File: src/rtl/uart_receiver.sv
// 8N1 UART receiver: synchronizes rx_in, samples each bit at its centre and
// presents completed bytes on a valid/ready handshake with error pulses.
module uart_receiver #(
  parameter int unsigned CLK_PER_BIT = 347
) (
  input  logic       clk,
  input  logic       rst,
  input  logic       rx_in,
  output logic [7:0] rx_data,
  output logic       rx_valid,
  input  logic       rx_ready,
  output logic       frame_err,
  output logic       overrun
);

  localparam int unsigned CNT_W    = $clog2(CLK_PER_BIT);
  localparam int unsigned HALF_BIT = CLK_PER_BIT / 2;
  localparam logic [CNT_W-1:0] HALF_LAST = CNT_W'(HALF_BIT - 1);
  localparam logic [CNT_W-1:0] BIT_LAST  = CNT_W'(CLK_PER_BIT - 1);

  localparam logic [2:0] IDLE      = 3'd0;
  localparam logic [2:0] START     = 3'd1;
  localparam logic [2:0] DATA      = 3'd2;
  localparam logic [2:0] STOP      = 3'd3;
  localparam logic [2:0] WAIT_HIGH = 3'd4;

  logic             r_rxs1;
  logic             r_rxs2;
  logic [2:0]       r_state;
  logic [CNT_W-1:0] r_cnt;
  logic [2:0]       r_idx;
  logic [7:0]       r_shift;
  logic             r_done;
  logic [7:0]       r_data;
  logic             r_valid;
  logic             r_frame_err;
  logic             r_overrun;

  logic [2:0] w_state_nxt;
  logic       w_cnt_run;
  logic       w_cnt_last;
  logic       w_bit_en;
  logic       w_done;
  logic       w_ferr;

  assign rx_data   = r_data;
  assign rx_valid  = r_valid;
  assign frame_err = r_frame_err;
  assign overrun   = r_overrun;

  // Two-flop synchronizer; everything downstream uses r_rxs2.
  always_ff @(posedge clk or posedge rst) begin
    if (rst) begin
      r_rxs1 <= 1'b1;
      r_rxs2 <= 1'b1;
    end else begin
      r_rxs1 <= rx_in;
      r_rxs2 <= r_rxs1;
    end
  end

  always_ff @(posedge clk or posedge rst) begin
    if (rst) r_state <= IDLE;
    else     r_state <= w_state_nxt;
  end

  assign w_cnt_last = (r_state == START) ? (r_cnt == HALF_LAST) : (r_cnt == BIT_LAST);

  always_comb begin
    w_state_nxt = r_state;
    w_cnt_run   = 1'b0;
    w_bit_en    = 1'b0;
    w_done      = 1'b0;
    w_ferr      = 1'b0;
    case (r_state)
      IDLE: begin
        if (!r_rxs2) w_state_nxt = START;
      end
      START: begin
        w_cnt_run = 1'b1;
        if (w_cnt_last) w_state_nxt = r_rxs2 ? IDLE : DATA;
      end
      DATA: begin
        w_cnt_run = 1'b1;
        if (w_cnt_last) begin
          w_bit_en = 1'b1;
          if (r_idx == 3'd7) w_state_nxt = STOP;
        end
      end
      STOP: begin
        w_cnt_run = 1'b1;
        if (w_cnt_last) begin
          if (r_rxs2) begin
            w_done      = 1'b1;
            w_state_nxt = IDLE;
          end else begin
            w_ferr      = 1'b1;
            w_state_nxt = WAIT_HIGH;
          end
        end
      end
      WAIT_HIGH: begin
        if (r_rxs2) w_state_nxt = IDLE;
      end
      default: w_state_nxt = IDLE;
    endcase
  end

  // Bit timer restarts at each sample point and whenever the FSM is not timing.
  always_ff @(posedge clk or posedge rst) begin
    if (rst) begin
      r_cnt   <= '0;
      r_idx   <= 3'd0;
      r_shift <= 8'h00;
    end else begin
      if (w_cnt_run && !w_cnt_last) r_cnt <= r_cnt + CNT_W'(1);
      else                          r_cnt <= '0;
      if (r_state != DATA) r_idx <= 3'd0;
      else if (w_bit_en)   r_idx <= r_idx + 3'd1;
      if (w_bit_en) r_shift[r_idx] <= r_rxs2;
    end
  end

  // Output stage: load one edge after the stop sample; a held byte blocks new ones.
  always_ff @(posedge clk or posedge rst) begin
    if (rst) begin
      r_done      <= 1'b0;
      r_data      <= 8'h00;
      r_valid     <= 1'b0;
      r_frame_err <= 1'b0;
      r_overrun   <= 1'b0;
    end else begin
      r_done      <= w_done;
      r_frame_err <= w_ferr;
      r_overrun   <= 1'b0;
      if (r_done) begin
        if (!r_valid || rx_ready) begin
          r_data  <= r_shift;
          r_valid <= 1'b1;
        end else begin
          r_overrun <= 1'b1;
        end
      end else if (r_valid && rx_ready) begin
        r_valid <= 1'b0;
      end
    end
  end

endmodule
File: config.mk
export PLATFORM = ihp-sg13g2
export DESIGN_NAME = uart_receiver
export DESIGN_NICKNAME = d
export VERILOG_FILES = /design/src/rtl/uart_receiver.sv
export SDC_FILE = /design/constraint.sdc
export NUM_CORES = 1
export LEC_CHECK = 0
export BUFFER_PORTS_ARGS = -buffer_cell sg13g2_buf_4
export CAP_MARGIN = 30
export CELL_PAD_IN_SITES_DETAIL_PLACEMENT = 0
export CELL_PAD_IN_SITES_GLOBAL_PLACEMENT = 1
export CORE_ASPECT_RATIO = 2
export CORE_UTILIZATION = 35
export CTS_CLUSTER_DIAMETER = 120
export DETAILED_ROUTE_END_ITERATION = 10
export HOLD_SLACK_MARGIN = 0.15
export PLACE_DENSITY = 0.58
export SLEW_MARGIN = 20
export SYNTH_ARGS = -nofsm -noshare
export SYNTH_HDL_FRONTEND = slang
export SYNTH_SLANG_ARGS = --single-unit
File: constraint.sdc
create_clock -name clk -period 1.5 [get_ports clk]
set_input_delay 0.075 -clock clk [delete_from_list [all_inputs] [get_ports clk]]
set_output_delay 0.075 -clock clk [all_outputs]
set_load 0.05 [all_outputs]
# Yosys cells after proc, flatten, opt, wreduce, memory -nomap -nowiden
# Cells that the tools add are included.
# op_classes
shifts,0
bitwise,0
magnitude_cmp,2
mul,0
eq_ne,15
n_mux,30
div_mod_pow,0
n_addsub,2
n_reduce_logical,13
# ops
cell,n
3-bit two-way mux,9
1-bit two-way mux,16
3-bit one-hot mux with 5 select lines,1
"2-bit inequality test, second input constant",6
"9-bit by 1-bit adder with 9-bit output, second input constant",1
"9-bit by 8-bit == test with 1-bit output, second input constant",1
"9-bit == test, second input constant",1
9-bit two-way mux,1
8-bit bitwise mux,1
"3-bit by 2-bit == test with 1-bit output, second input constant",2
"3-bit == test, second input constant",2
6-bit AND reduction,1
"3-bit by 4-bit less-than comparator with 1-bit output, second input constant",1
2-bit AND reduction,2
2-bit nonzero test,2
"3-bit by 1-bit adder with 3-bit output, second input constant",1
1-bit demux with 3-bit select,1
"3-bit by 1-bit == test with 1-bit output, second input constant",1
"3-bit by 1-bit greater-or-equal comparator with 1-bit output, second input constant",1
1-bit logical AND,3
3-bit logical NOT,1
"3-bit by 2-bit inequality test with 1-bit output, second input constant",1
3-bit OR reduction,1
1-bit logical NOT,2
other kinds (3),3
# word_totals
ff_bits,37
mem_bits_ro,0
latch_bits,0
ram_bits,0
inputBits,4
output_inout_bits,11
n_memories,0

# Depth between registers and ports, before layout
# Gate-level depths: netlist of the first run.
# depth
depth_word,6
mapped_depth,7
ltp_nobuf,5

# Worst setup path after synthesis of the first run
# No wires, ideal clock.
# synth_path
path_type,flip-flop to flip-flop
startpoint,register r_cnt[0]
endpoint,register r_shift[3]
arrival_ns,0.998
stages_incl_launch_ff,8
slack_ns,0.380
required_ns,1.378
path_cell_list,dfrbpq_1 nand2b_1 nor4_2 a22oi_1 buf_4 buf_16 nor4_2 mux2_1
# synth_between
elab_chain_cells,4
word_cells_on_any_way,5
# synth_lines
element,line,rtl
start: declaration,30,logic [CNT_W-1:0] r_cnt;
start signal: assignment,116,if (w_cnt_run && !w_cnt_last) r_cnt <= r_cnt + CNT_W'(1);
9-bit == test / 9-bit by 8-bit == test with 1-bit output (equally long branches),67,assign w_cnt_last = (r_state == START) ? (r_cnt == HALF_LAST) : (r_cnt == BIT_LAST);
1-bit two-way mux *,67,
1-bit two-way mux *,85,if (w_cnt_last) begin
1-bit two-way mux *,75,case (r_state)
end signal: indexed assignment,120,if (w_bit_en) r_shift[r_idx] <= r_rxs2;
end: declaration,32,logic [7:0] r_shift;
# Every way passes the cells marked *; elsewhere a longest branch is shown, timed or not.
# A chain may end at the register's enable or synchronous reset.

# Worst setup path in the final report of the first run
# layout_path
startpoint,register r_cnt[0]
endpoint,register r_shift[2]
# Same word-level chain as after synthesis.

==> results.md, run 1 <==
* CTS tree: done
* Crit path time final at 1330 ps
* RD Place Congestion at 0.454
* First-pass GRT wire length at 7.62 mm
* DIE HEIGHT at 167 µm
* Placed cells at about 170
* Pin count of the biggest net entering global routing at 9
* Crit-path max FO at 8
* Worst path depth at 7
* R2R cell count at 7
* Site Rows at 34
* Clk_skew at 4.93 ps
* Syn nets at 148
* Worst path max stage delay at 250 ps
* Area delta synth->final at 13.4%
* Peak VDD IR at between 0.003 and 0.004 V
* H-tree depth at 3
* Core area at 8450 µm²
* I/O pin total at 15
* Fillers at 523
* # hold bufs at CTS at 2
* Mapped Avg Cell Area at 21.2 µm²
* Fraction of layout cells with a size suffix above 1 at 17.0%
* Grt ovf at 0
* End-of-flow core utilization at about two fifths
* RSZ-0062 raised after global routing: no
* Cell Chain, Critical Path: nand2b_1 > nor4_2 > a22oi_1 > buf_1 > buf_1 > nor4_2 > mux2_1
* WL/cell at 25.7 µm
* RR Startpoint: r_cnt[0]
* Crit path from: r_cnt[0]
* DRT antenna net count at 0
* CP top delay family: simple AND/OR/NAND/NOR gates
* Vias at around 1,100
* Max-fanout violation count at 0
* Clk pin slew, worst setup/hold paths at 40 ps
* Hpwl dp at 3.64 mm
* Layout Cells excl Fill at 182
* Die Area at around 17,000 µm²
* Critical Path RT at 1610 ps
* Clock buffer count from CTS at 9
* Hold Vio Cnt, Final at 0
* Max-Slew Margin vs Limit at 86.9%
* WL Metal3 at between 1.5 and 2 mm
* Final wirelength at 4.68 mm
* Tcrit/Tclk final at between 80% and 90%
* Power per cell area at 614 nW/µm²
* # setup viols final at 0
* Register area share after synthesis at approximately 59%
* Area occupied by multi-input gates at 1120 µm²
* Max frequency at approximately 750 MHz
* Least-Margin Pin Slew at 327 ps
* Synth area leaders: dfrbpq_1, mux2_1, nand2_1, nor4_2, nor2_1
* Leakage power at about 0.33 µW
* Vias per inst at 6.01
* Cell count after synthesis at approximately 140
* Clk Latency, worst-skew pair at 230 ps
* Initial Util at 36.1%
* R2r endpoint: r_shift[2]
* Hold crit path type: input pin to asynchronous set/reset pin
* Setup slack, reg-to-reg at 170 ps
* NumNets Final at between 150 and 200
* # port buffers at 14
* Initial DRC count at 77
* Post-synth top area cell: dfrbpq_1
* Critical Path AT at around 1400 ps
* TNS Setup at 0 ps
* Length of routed Metal4 wiring at 47 µm
* Die width at 101 µm
* Diode count at 0
* Top-area cell type share of the netlist area at 59.4%
* Slowest-stage cell, CP: dfrbpq_1
* Clk sinks at 37
* Initial antenna violation count at 0
* Synth unique cells at 25
* CTS resizes at 0
* Root buf cell: buf_4
* Worst setup EP type: register
* DRT Pass-1 Iters at 4
* Sequential cell area at 1810 µm²
* Setup repair bufs after CTS at 0
* GRT Util Overall at 4.37%
* Buf/Inv on CP at 2
* Deepest clock path buffer count at 2
* Yosys warns at 1
* Max Cap Viol at 0
* Worst setup endpoint: r_shift[2]
* DRC at 0
* Vias in the first global route at ~1,200
* WL Metal2 at 3.10 mm
* Kind of critical path: register to register
* Critical Path Source Type: register
* Mapped Area at 3050 µm²
* Seq cells post-synth at 37
* Final Max Tran Viols at 0
* Status: finished, final reports clean
* N_taps at 0
## report_power, final
group / internal, µW / total (µW) / switching (µW)
Combinational: 82.8 / 151 / 68.5
Sequential: 1450 / 1530 / 79.3
Clock: 225 / 443 / 218
## layer usage
layer	up-vias	global-route usage, %	part of all wire, %
Metal1	604	-	-
Metal3	17	5.05	33
Metal2	473	13.7	66
Metal5	-	0	0
Metal4	0	0	1.0
## sequential cells by signal, indices dropped and copies added, names as in the netlist, 3 cells and up
name	flops
r_shift	8
rx_data	8
r_idx	3
r_cnt	9
r_state	3
## worst min-delay path by stage
stage                      start    endpoint  slack [ps]  cells after the start
after floorplan            rx_in      r_rxs1         130                      1
after global placement    r_rxs1      r_rxs2         180                      0
after detailed placement  r_rxs1      r_rxs2         180                      0
after CTS                    rst  r_shift[1]         190                      2
after global routing         rst  r_shift[1]         190                      2
final                        rst  r_shift[1]         180                      2
## final cells by class
type	instances	area share, %
flip-flops and latches	37	52.4
multi-input cells	94	32.2
repair buffers	30	9.75
clock buffers	9	3.77
inverters	9	1.42
clock inverters	3	0.472
## per-stage QoR
step           hold slack, ps  cell area (µm²)  setup WS (ps)  power (µW)
2_1_floorplan             126             3050            380        1640
3_3_place_gp              185             3280            178        1690
3_5_place_dp              184             3280            161        1700
4_1_cts                   190             3460            151        2150
5_1_grt                   190             3460           36.4        2210
6_report                  183             3460            173        2130
## logic make-up after synthesis
group,count (synthesis),share of synthesized area [%]
AO/OA/AOI/OAI,9,2.73
XOR/XNOR,9,4.28
buffers and inverters,13,4.10
flip-flops,37,59.4
multiplexers,17,10.1
AND/OR/NAND/NOR,59,19.4
## layout by cell type (no fill, tap or decap), drive strengths merged, types with 3 or more instances in the layout
master | netlist | routed
nor2 | 14 | 14
xnor2 | 4 | 4
mux2 | 17 | 17
nand2 | 15 | 15
nor3 | 3 | 3
inv | 9 | 12
nor4 | 10 | 10
xor2 | 5 | 5
buf | 4 | 37
a21oi | 4 | 4
dfrbpq | 37 | 37
nand2b | 5 | 5
o21ai | 4 | 4
nand3 | 3 | 3
## synth_stat cells
cell type and count:
and4_2 1, nand2_1 15, nor4_1 5, and3_1 2, buf_4 1, and4_1 1, mux2_1 17, nor3_1 3
xnor2_1 4, nand2b_1 5, o21ai_1 4, nand3b_1 1, a22oi_1 1, dfrbpq_1 37, a21oi_1 4, xor2_1 5
nand4_1 2, buf_2 1, nor2_1 14, nor4_2 5, inv_1 9, or3_2 2, nand3_1 3, buf_16 1
buf_1 1
Power figures use the tool's default switching activity.
==> run 2, diff against run 1 <==
--- a/config.mk
+++ b/config.mk
@@ -10,11 +10,13 @@
 export CELL_PAD_IN_SITES_DETAIL_PLACEMENT = 0
 export CELL_PAD_IN_SITES_GLOBAL_PLACEMENT = 1
 export CORE_ASPECT_RATIO = 2
-export CORE_UTILIZATION = 35
+export CORE_MARGIN = 30
+export CORE_UTILIZATION = 25
 export CTS_CLUSTER_DIAMETER = 120
 export DETAILED_ROUTE_END_ITERATION = 10
 export HOLD_SLACK_MARGIN = 0.15
-export PLACE_DENSITY = 0.58
+export PLACE_DENSITY = 0.43
+export SKIP_LAST_GASP = 1
 export SLEW_MARGIN = 20
 export SYNTH_ARGS = -nofsm -noshare
 export SYNTH_HDL_FRONTEND = slang
==> run 2 against run 1 <==
Sequential cell count unchanged. Final area rose by 3.1%. First-iteration DRC count decreased by 48%. Critical endpoint is now r_shift[6]. Clock power is 63% higher. Sequential share of layout area decreased by 1.6 points.
==> results.md, run 2 (synthesis results as in run 1) <==
* Final wirelength at 5.38 mm
* Vias at 1,135
* # hold bufs at CTS at 2
* RD Place Congestion at 0.482
* Worst setup endpoint: r_shift[6]
* Worst path max stage delay at 220 ps
* CTS tree: done
* Pre-CTS setup slack at around 140 ps
* Clk_skew at 3.32 ps
* Final Max Tran Viols at 0
* R2r endpoint: r_shift[6]
* DRT antenna net count at 0
* Initial Util at between 20% and 30%
* Pin count of the biggest net entering global routing at 9
* Post-route cell area at 3570 µm²
* Setup slack, reg-to-reg at ~140 ps
* Critical Path RT at between 1500 and 2000 ps
* Least-Margin Pin Slew at between 300 and 400 ps
* Worst path depth at 7
* Crit-path max FO at 8
* Status: finished, final reports clean
* DIE HEIGHT at 216 µm
* Critical Path AT at 1420 ps
* Hold crit path type: register to register
* NumNets Final at 186
* Kind of critical path: register to register
* GRT Util Overall at 2.70%
* Fraction of layout cells with a size suffix above 1 at 18.0%
* Max frequency at 734 MHz
* CP top delay family: simple AND/OR/NAND/NOR gates
* Die width at roughly 140 µm
* # setup viols final at 0
* WL/cell at 29.4 µm
* # port buffers at 14
* RSZ-0062 raised after global routing: no
* Core area at 12,100 µm²
* Hold WS at 195 ps
* Clock buffer count from CTS at 9
* Power per cell area at 675 nW/µm²
* Slowest-stage cell, CP: dfrbpq_1
* Hpwl dp at 4.03 mm
* Hold path startpoint: r_rxs1
* Placed cells at 169
* Cell Chain, Critical Path: nor2_1 > and4_1 > a22oi_1 > buf_8 > buf_1 > nor4_1 > mux2_1
* Leakage power at 0.550 µW
* Max-fanout violation count at 0
* Max-Slew Margin vs Limit at between 80% and 90%
* Max reg flops at 9
* Clk sinks at 37
* Setup repair bufs after CTS at 0
* R2R cell count at 7
* Deepest clock path buffer count at 2
* Most flops, register: r_cnt
* Vias in the first global route at roughly 1,200
* CTS resizes at 0
* Most frequent cells in the layout: dfrbpq_1, mux2_1, nand2_1
* RR Startpoint: r_state[1]
* N_taps at 0
* Site Rows at 41
* Area delta synth->final at 16.9%
* I/O pin total at 15
* Critical Path Source Type: register
* Max Cap Viol at 0
* Diode count at 0
* Root buf cell: buf_8
* Initial DRC count at 40
* Crit path time final at about 1400 ps
* Grt ovf at 0
* Worst Slack Setup Final at around 140 ps
* First-pass GRT wire length at 8.40 mm
* Vias per inst at 6.20
* DRC at 0
* Layout Cells excl Fill at 183
* Clk Latency, worst-skew pair at 170 ps
* Crit path from: r_state[1]
* Commonest non-fill, non-tap cell in the layout: dfrbpq_1
* Worst setup EP type: register
* TNS Setup at 0 ps
* Initial antenna violation count at 0
* Hold Vio Cnt, Final at 0
* Die Area at around 30,000 µm²
* DRT Pass-1 Iters at 4
* H-tree depth at 3
* Buf/Inv on CP at 2
* Tcrit/Tclk final at 90.8%
* Peak VDD IR at roughly 0.0037 V
* Clk pin slew, worst setup/hold paths at 30 ps
* Placed Area at 3310 µm²
-- run 2: worst min-delay path by stage --
| stage | to | slack, ps | depth (start not counted) |
|---|---|---|---|
| CTS | r_rxs2 | 200 | 0 |
| global route | r_rxs2 | 200 | 0 |
| finish | r_rxs2 | 200 | 0 |
| floorplan | r_rxs1 | 130 | 1 |
| global placement | r_rxs2 | 190 | 0 |
| detailed placement | r_rxs2 | 190 | 0 |
-- run 2: layout make-up --
type                       instances  area (µm²)
clock inverter                     3        16.3
multi-input combinational         94        1120
sequential                        37        1810
timing repair buffer              31         363
clock buffer                       9         212
fill                             797        8480
inverter                           9        49.0
-- run 2: worst register-to-register path, stage by stage, from the launching register on --
cell and delay [ps]:
dfrbpq_1 220, nor2_1 110, and4_1 180, a22oi_1 100
buf_8 110, buf_1 130, nor4_1 200, mux2_1 190
-- run 2: through the flow --
step,total power [µW],utilization (%)
floorplan,1640,-
global placement,1690,27.4
detailed placement,1690,27.4
CTS,2430,29.6
global route,2490,29.6
finish,2410,29.6
-- run 2: power breakdown --
part | switching (µW) | internal (µW)
clock network | 276 | 446
registers | 79.5 | 1460
logic | 67.3 | 84.3
-- run 2: layer usage --
layer	wire [µm]	vias to the layer above	GRT usage (%)
Metal2	3360	520	7.75
Metal5	0	-	0
Metal1	-	609	-
Metal3	1990	6	3.55
Metal4	28	0	0
==> run 3, diff against run 2 <==
--- a/config.mk
+++ b/config.mk
@@ -15,6 +15,7 @@
 export CTS_CLUSTER_DIAMETER = 120
 export DETAILED_ROUTE_END_ITERATION = 10
 export HOLD_SLACK_MARGIN = 0.15
+export MAX_ROUTING_LAYER = Metal4
 export PLACE_DENSITY = 0.43
 export SKIP_LAST_GASP = 1
 export SLEW_MARGIN = 20
==> run 3 against run 2 <==
Clock skew barely moved. Maximum frequency barely moved. Highest routed layer unchanged. Via count rose by 0.44%. Hold slack barely moved. Non-clock buffer count did not move. Global-route usage rose by 1.1 points. Largest power group unchanged. Die area did not move. Sequential power barely moved. Critical path depth did not move. Sequential cell count did not move.
==> results.md, run 3 (synthesis results as in run 1) <==
* Status: finished, final reports clean
* TNS Setup at 0 ps
* Cell internal pwr at 1990 µW
* Critical Path Source Type: register
* Clk pin slew, worst setup/hold paths at 30 ps
* Hold crit path type: register to register
* Initial Util at about a quarter
* R2R cell count at 7
* Vias at 1,140
* Sequential Power Share at about 64%
* Layout Cells excl Fill at 183
* Clk Latency, worst-skew pair at about 170 ps
* Diode count at 0
* # port buffers at 14
* Max reg flops at 9
* Placed cells at 169
* Hold Vio Cnt, Final at 0
* Vias in the first global route at roughly 1,200
* Critical Path RT at between 1500 and 2000 ps
* Final Max Tran Viols at 0
* N_taps at 0
* Kind of critical path: register to register
* Crit path time final at roughly 1400 ps
* Most frequent cells in the layout: dfrbpq_1, mux2_1, nand2_1
* Clk pwr share at 30.0%
* First-pass GRT wire length at approximately 8.4 mm
* Grt ovf at 0
* Worst setup EP type: register
* H-tree depth at 3
* DRT Pass-1 Iters at 4
* Max-fanout violation count at 0
* Deepest clock path buffer count at 2
* Pre-CTS setup slack at between 100 and 150 ps
* RD Place Congestion at 0.592
* Commonest non-fill, non-tap cell in the layout: dfrbpq_1
* Clk sinks at 37
* Crit-path max FO at 8
* Area occupied by multi-input gates at 1120 µm²
* Leakage power at 0.550 µW
* Die Area at 29,900 µm²
* Max frequency at 734 MHz
* Fillers at between 700 and 800
* Sequential cell area at between 1500 and 2000 µm²
* Crit path from: r_cnt[1]
* Peak VDD IR at approximately 0.0037 V
* Worst Slack Setup Final at 138 ps
* Max Cap Viol at 0
* Combinational share of power at 6.3%
* Pin count of the biggest net entering global routing at 9
* Area delta synth->final at 16.9%
* GRT Util Overall at 3.77%
* DIE HEIGHT at 216 µm
* Hpwl dp at 4.03 mm
* WL/cell at 29.4 µm
* Setup slack, reg-to-reg at 140 ps
* CTS resizes at 0
* Most flops, register: r_cnt
* Fraction of layout cells with a size suffix above 1 at a little under a fifth
* Clock buffer count from CTS at 9
* Core area at ~12,000 µm²
* Power Total at 2410 µW
* Power per cell area at 676 nW/µm²
* Die width at roughly 140 µm
* DRC at 0
* Sw power at 424 µW
* Max-Slew Margin vs Limit at 85.8%
* Initial antenna violation count at 0
* Final wirelength at 5.39 mm
* RSZ-0062 raised after global routing: no
* # setup viols final at 0
* DRT antenna net count at 0
* Switching share of power at 17.6%
* NumNets Final at 186
* R2r endpoint: r_shift[6]
* I/O pin total at 15
* Tcrit/Tclk final at 90.8%
* Initial DRC count at 21
* Worst setup endpoint: r_shift[6]
* Critical Path AT at 1420 ps
* RR Startpoint: r_cnt[1]
* Vias per inst at 6.23
* Root buf cell: buf_8
* Least-Margin Pin Slew at 356 ps
* CTS tree: done
* Site Rows at 41
* Clk_skew at 3.29 ps
-- run 3: worst min path at each step --
stage	slack, ps	from	end	cells after the start
floorplan	130	rx_in	r_rxs1	1
global route	200	r_rxs1	r_rxs2	0
global placement	190	r_rxs1	r_rxs2	0
CTS	200	r_rxs1	r_rxs2	0
detailed placement	190	r_rxs1	r_rxs2	0
finish	200	r_rxs1	r_rxs2	0
-- run 3: per-layer routing --
layer	vias to the layer above	global-route usage [%]	routed length, µm
Metal5	-	-	0
Metal2	520	7.85	3310
Metal1	610	-	-
Metal4	0	0	60
Metal3	10	3.52	2020
-- run 3: worst max-delay path, stage by stage, from the launching register on --
cell      delay (ps)
dfrbpq_1         230
nand2b_1         110
nor4_1           140
a22oi_1          130
buf_8            110
buf_1            130
nor4_1           200
mux2_1           190
-- run 3: final cells by class --
| type | count | area share, % |
|---|---|---|
| Sequential cell | 37 | 50.8 |
| Multi-Input combinational cell | 94 | 31.3 |
| Timing Repair Buffer | 31 | 10.2 |
| Clock buffer | 9 | 5.95 |
| Inverter | 9 | 1.37 |
| Clock inverter | 3 | 0.458 |
-- run 3: what timing repair did --
item / in CTS / in global routing
hold endpoints to repair: 3 / 0
setup buffers: 0 / 0
hold buffers: 2 / 0
-- run 3: power groups by stage --
stage	registers, µW	logic (µW)	clock network (µW)
final	1540	152	723
after global routing	1540	173	775
after CTS	1540	153	740
after detailed placement	1550	146	0
after global placement	1540	149	0
after floorplan	1520	119	0
-- run 3: through the flow --
| stage | cell area (µm²) | hold WS (ps) | utilization (%) |
|---|---|---|---|
| floorplan | 3050 | 126 | - |
| global placement | 3310 | 186 | 27.4 |
| detailed placement | 3310 | 189 | 27.4 |
| CTS | 3570 | 197 | 29.6 |
| global route | 3570 | 198 | 29.6 |
| finish | 3570 | 195 | 29.6 |
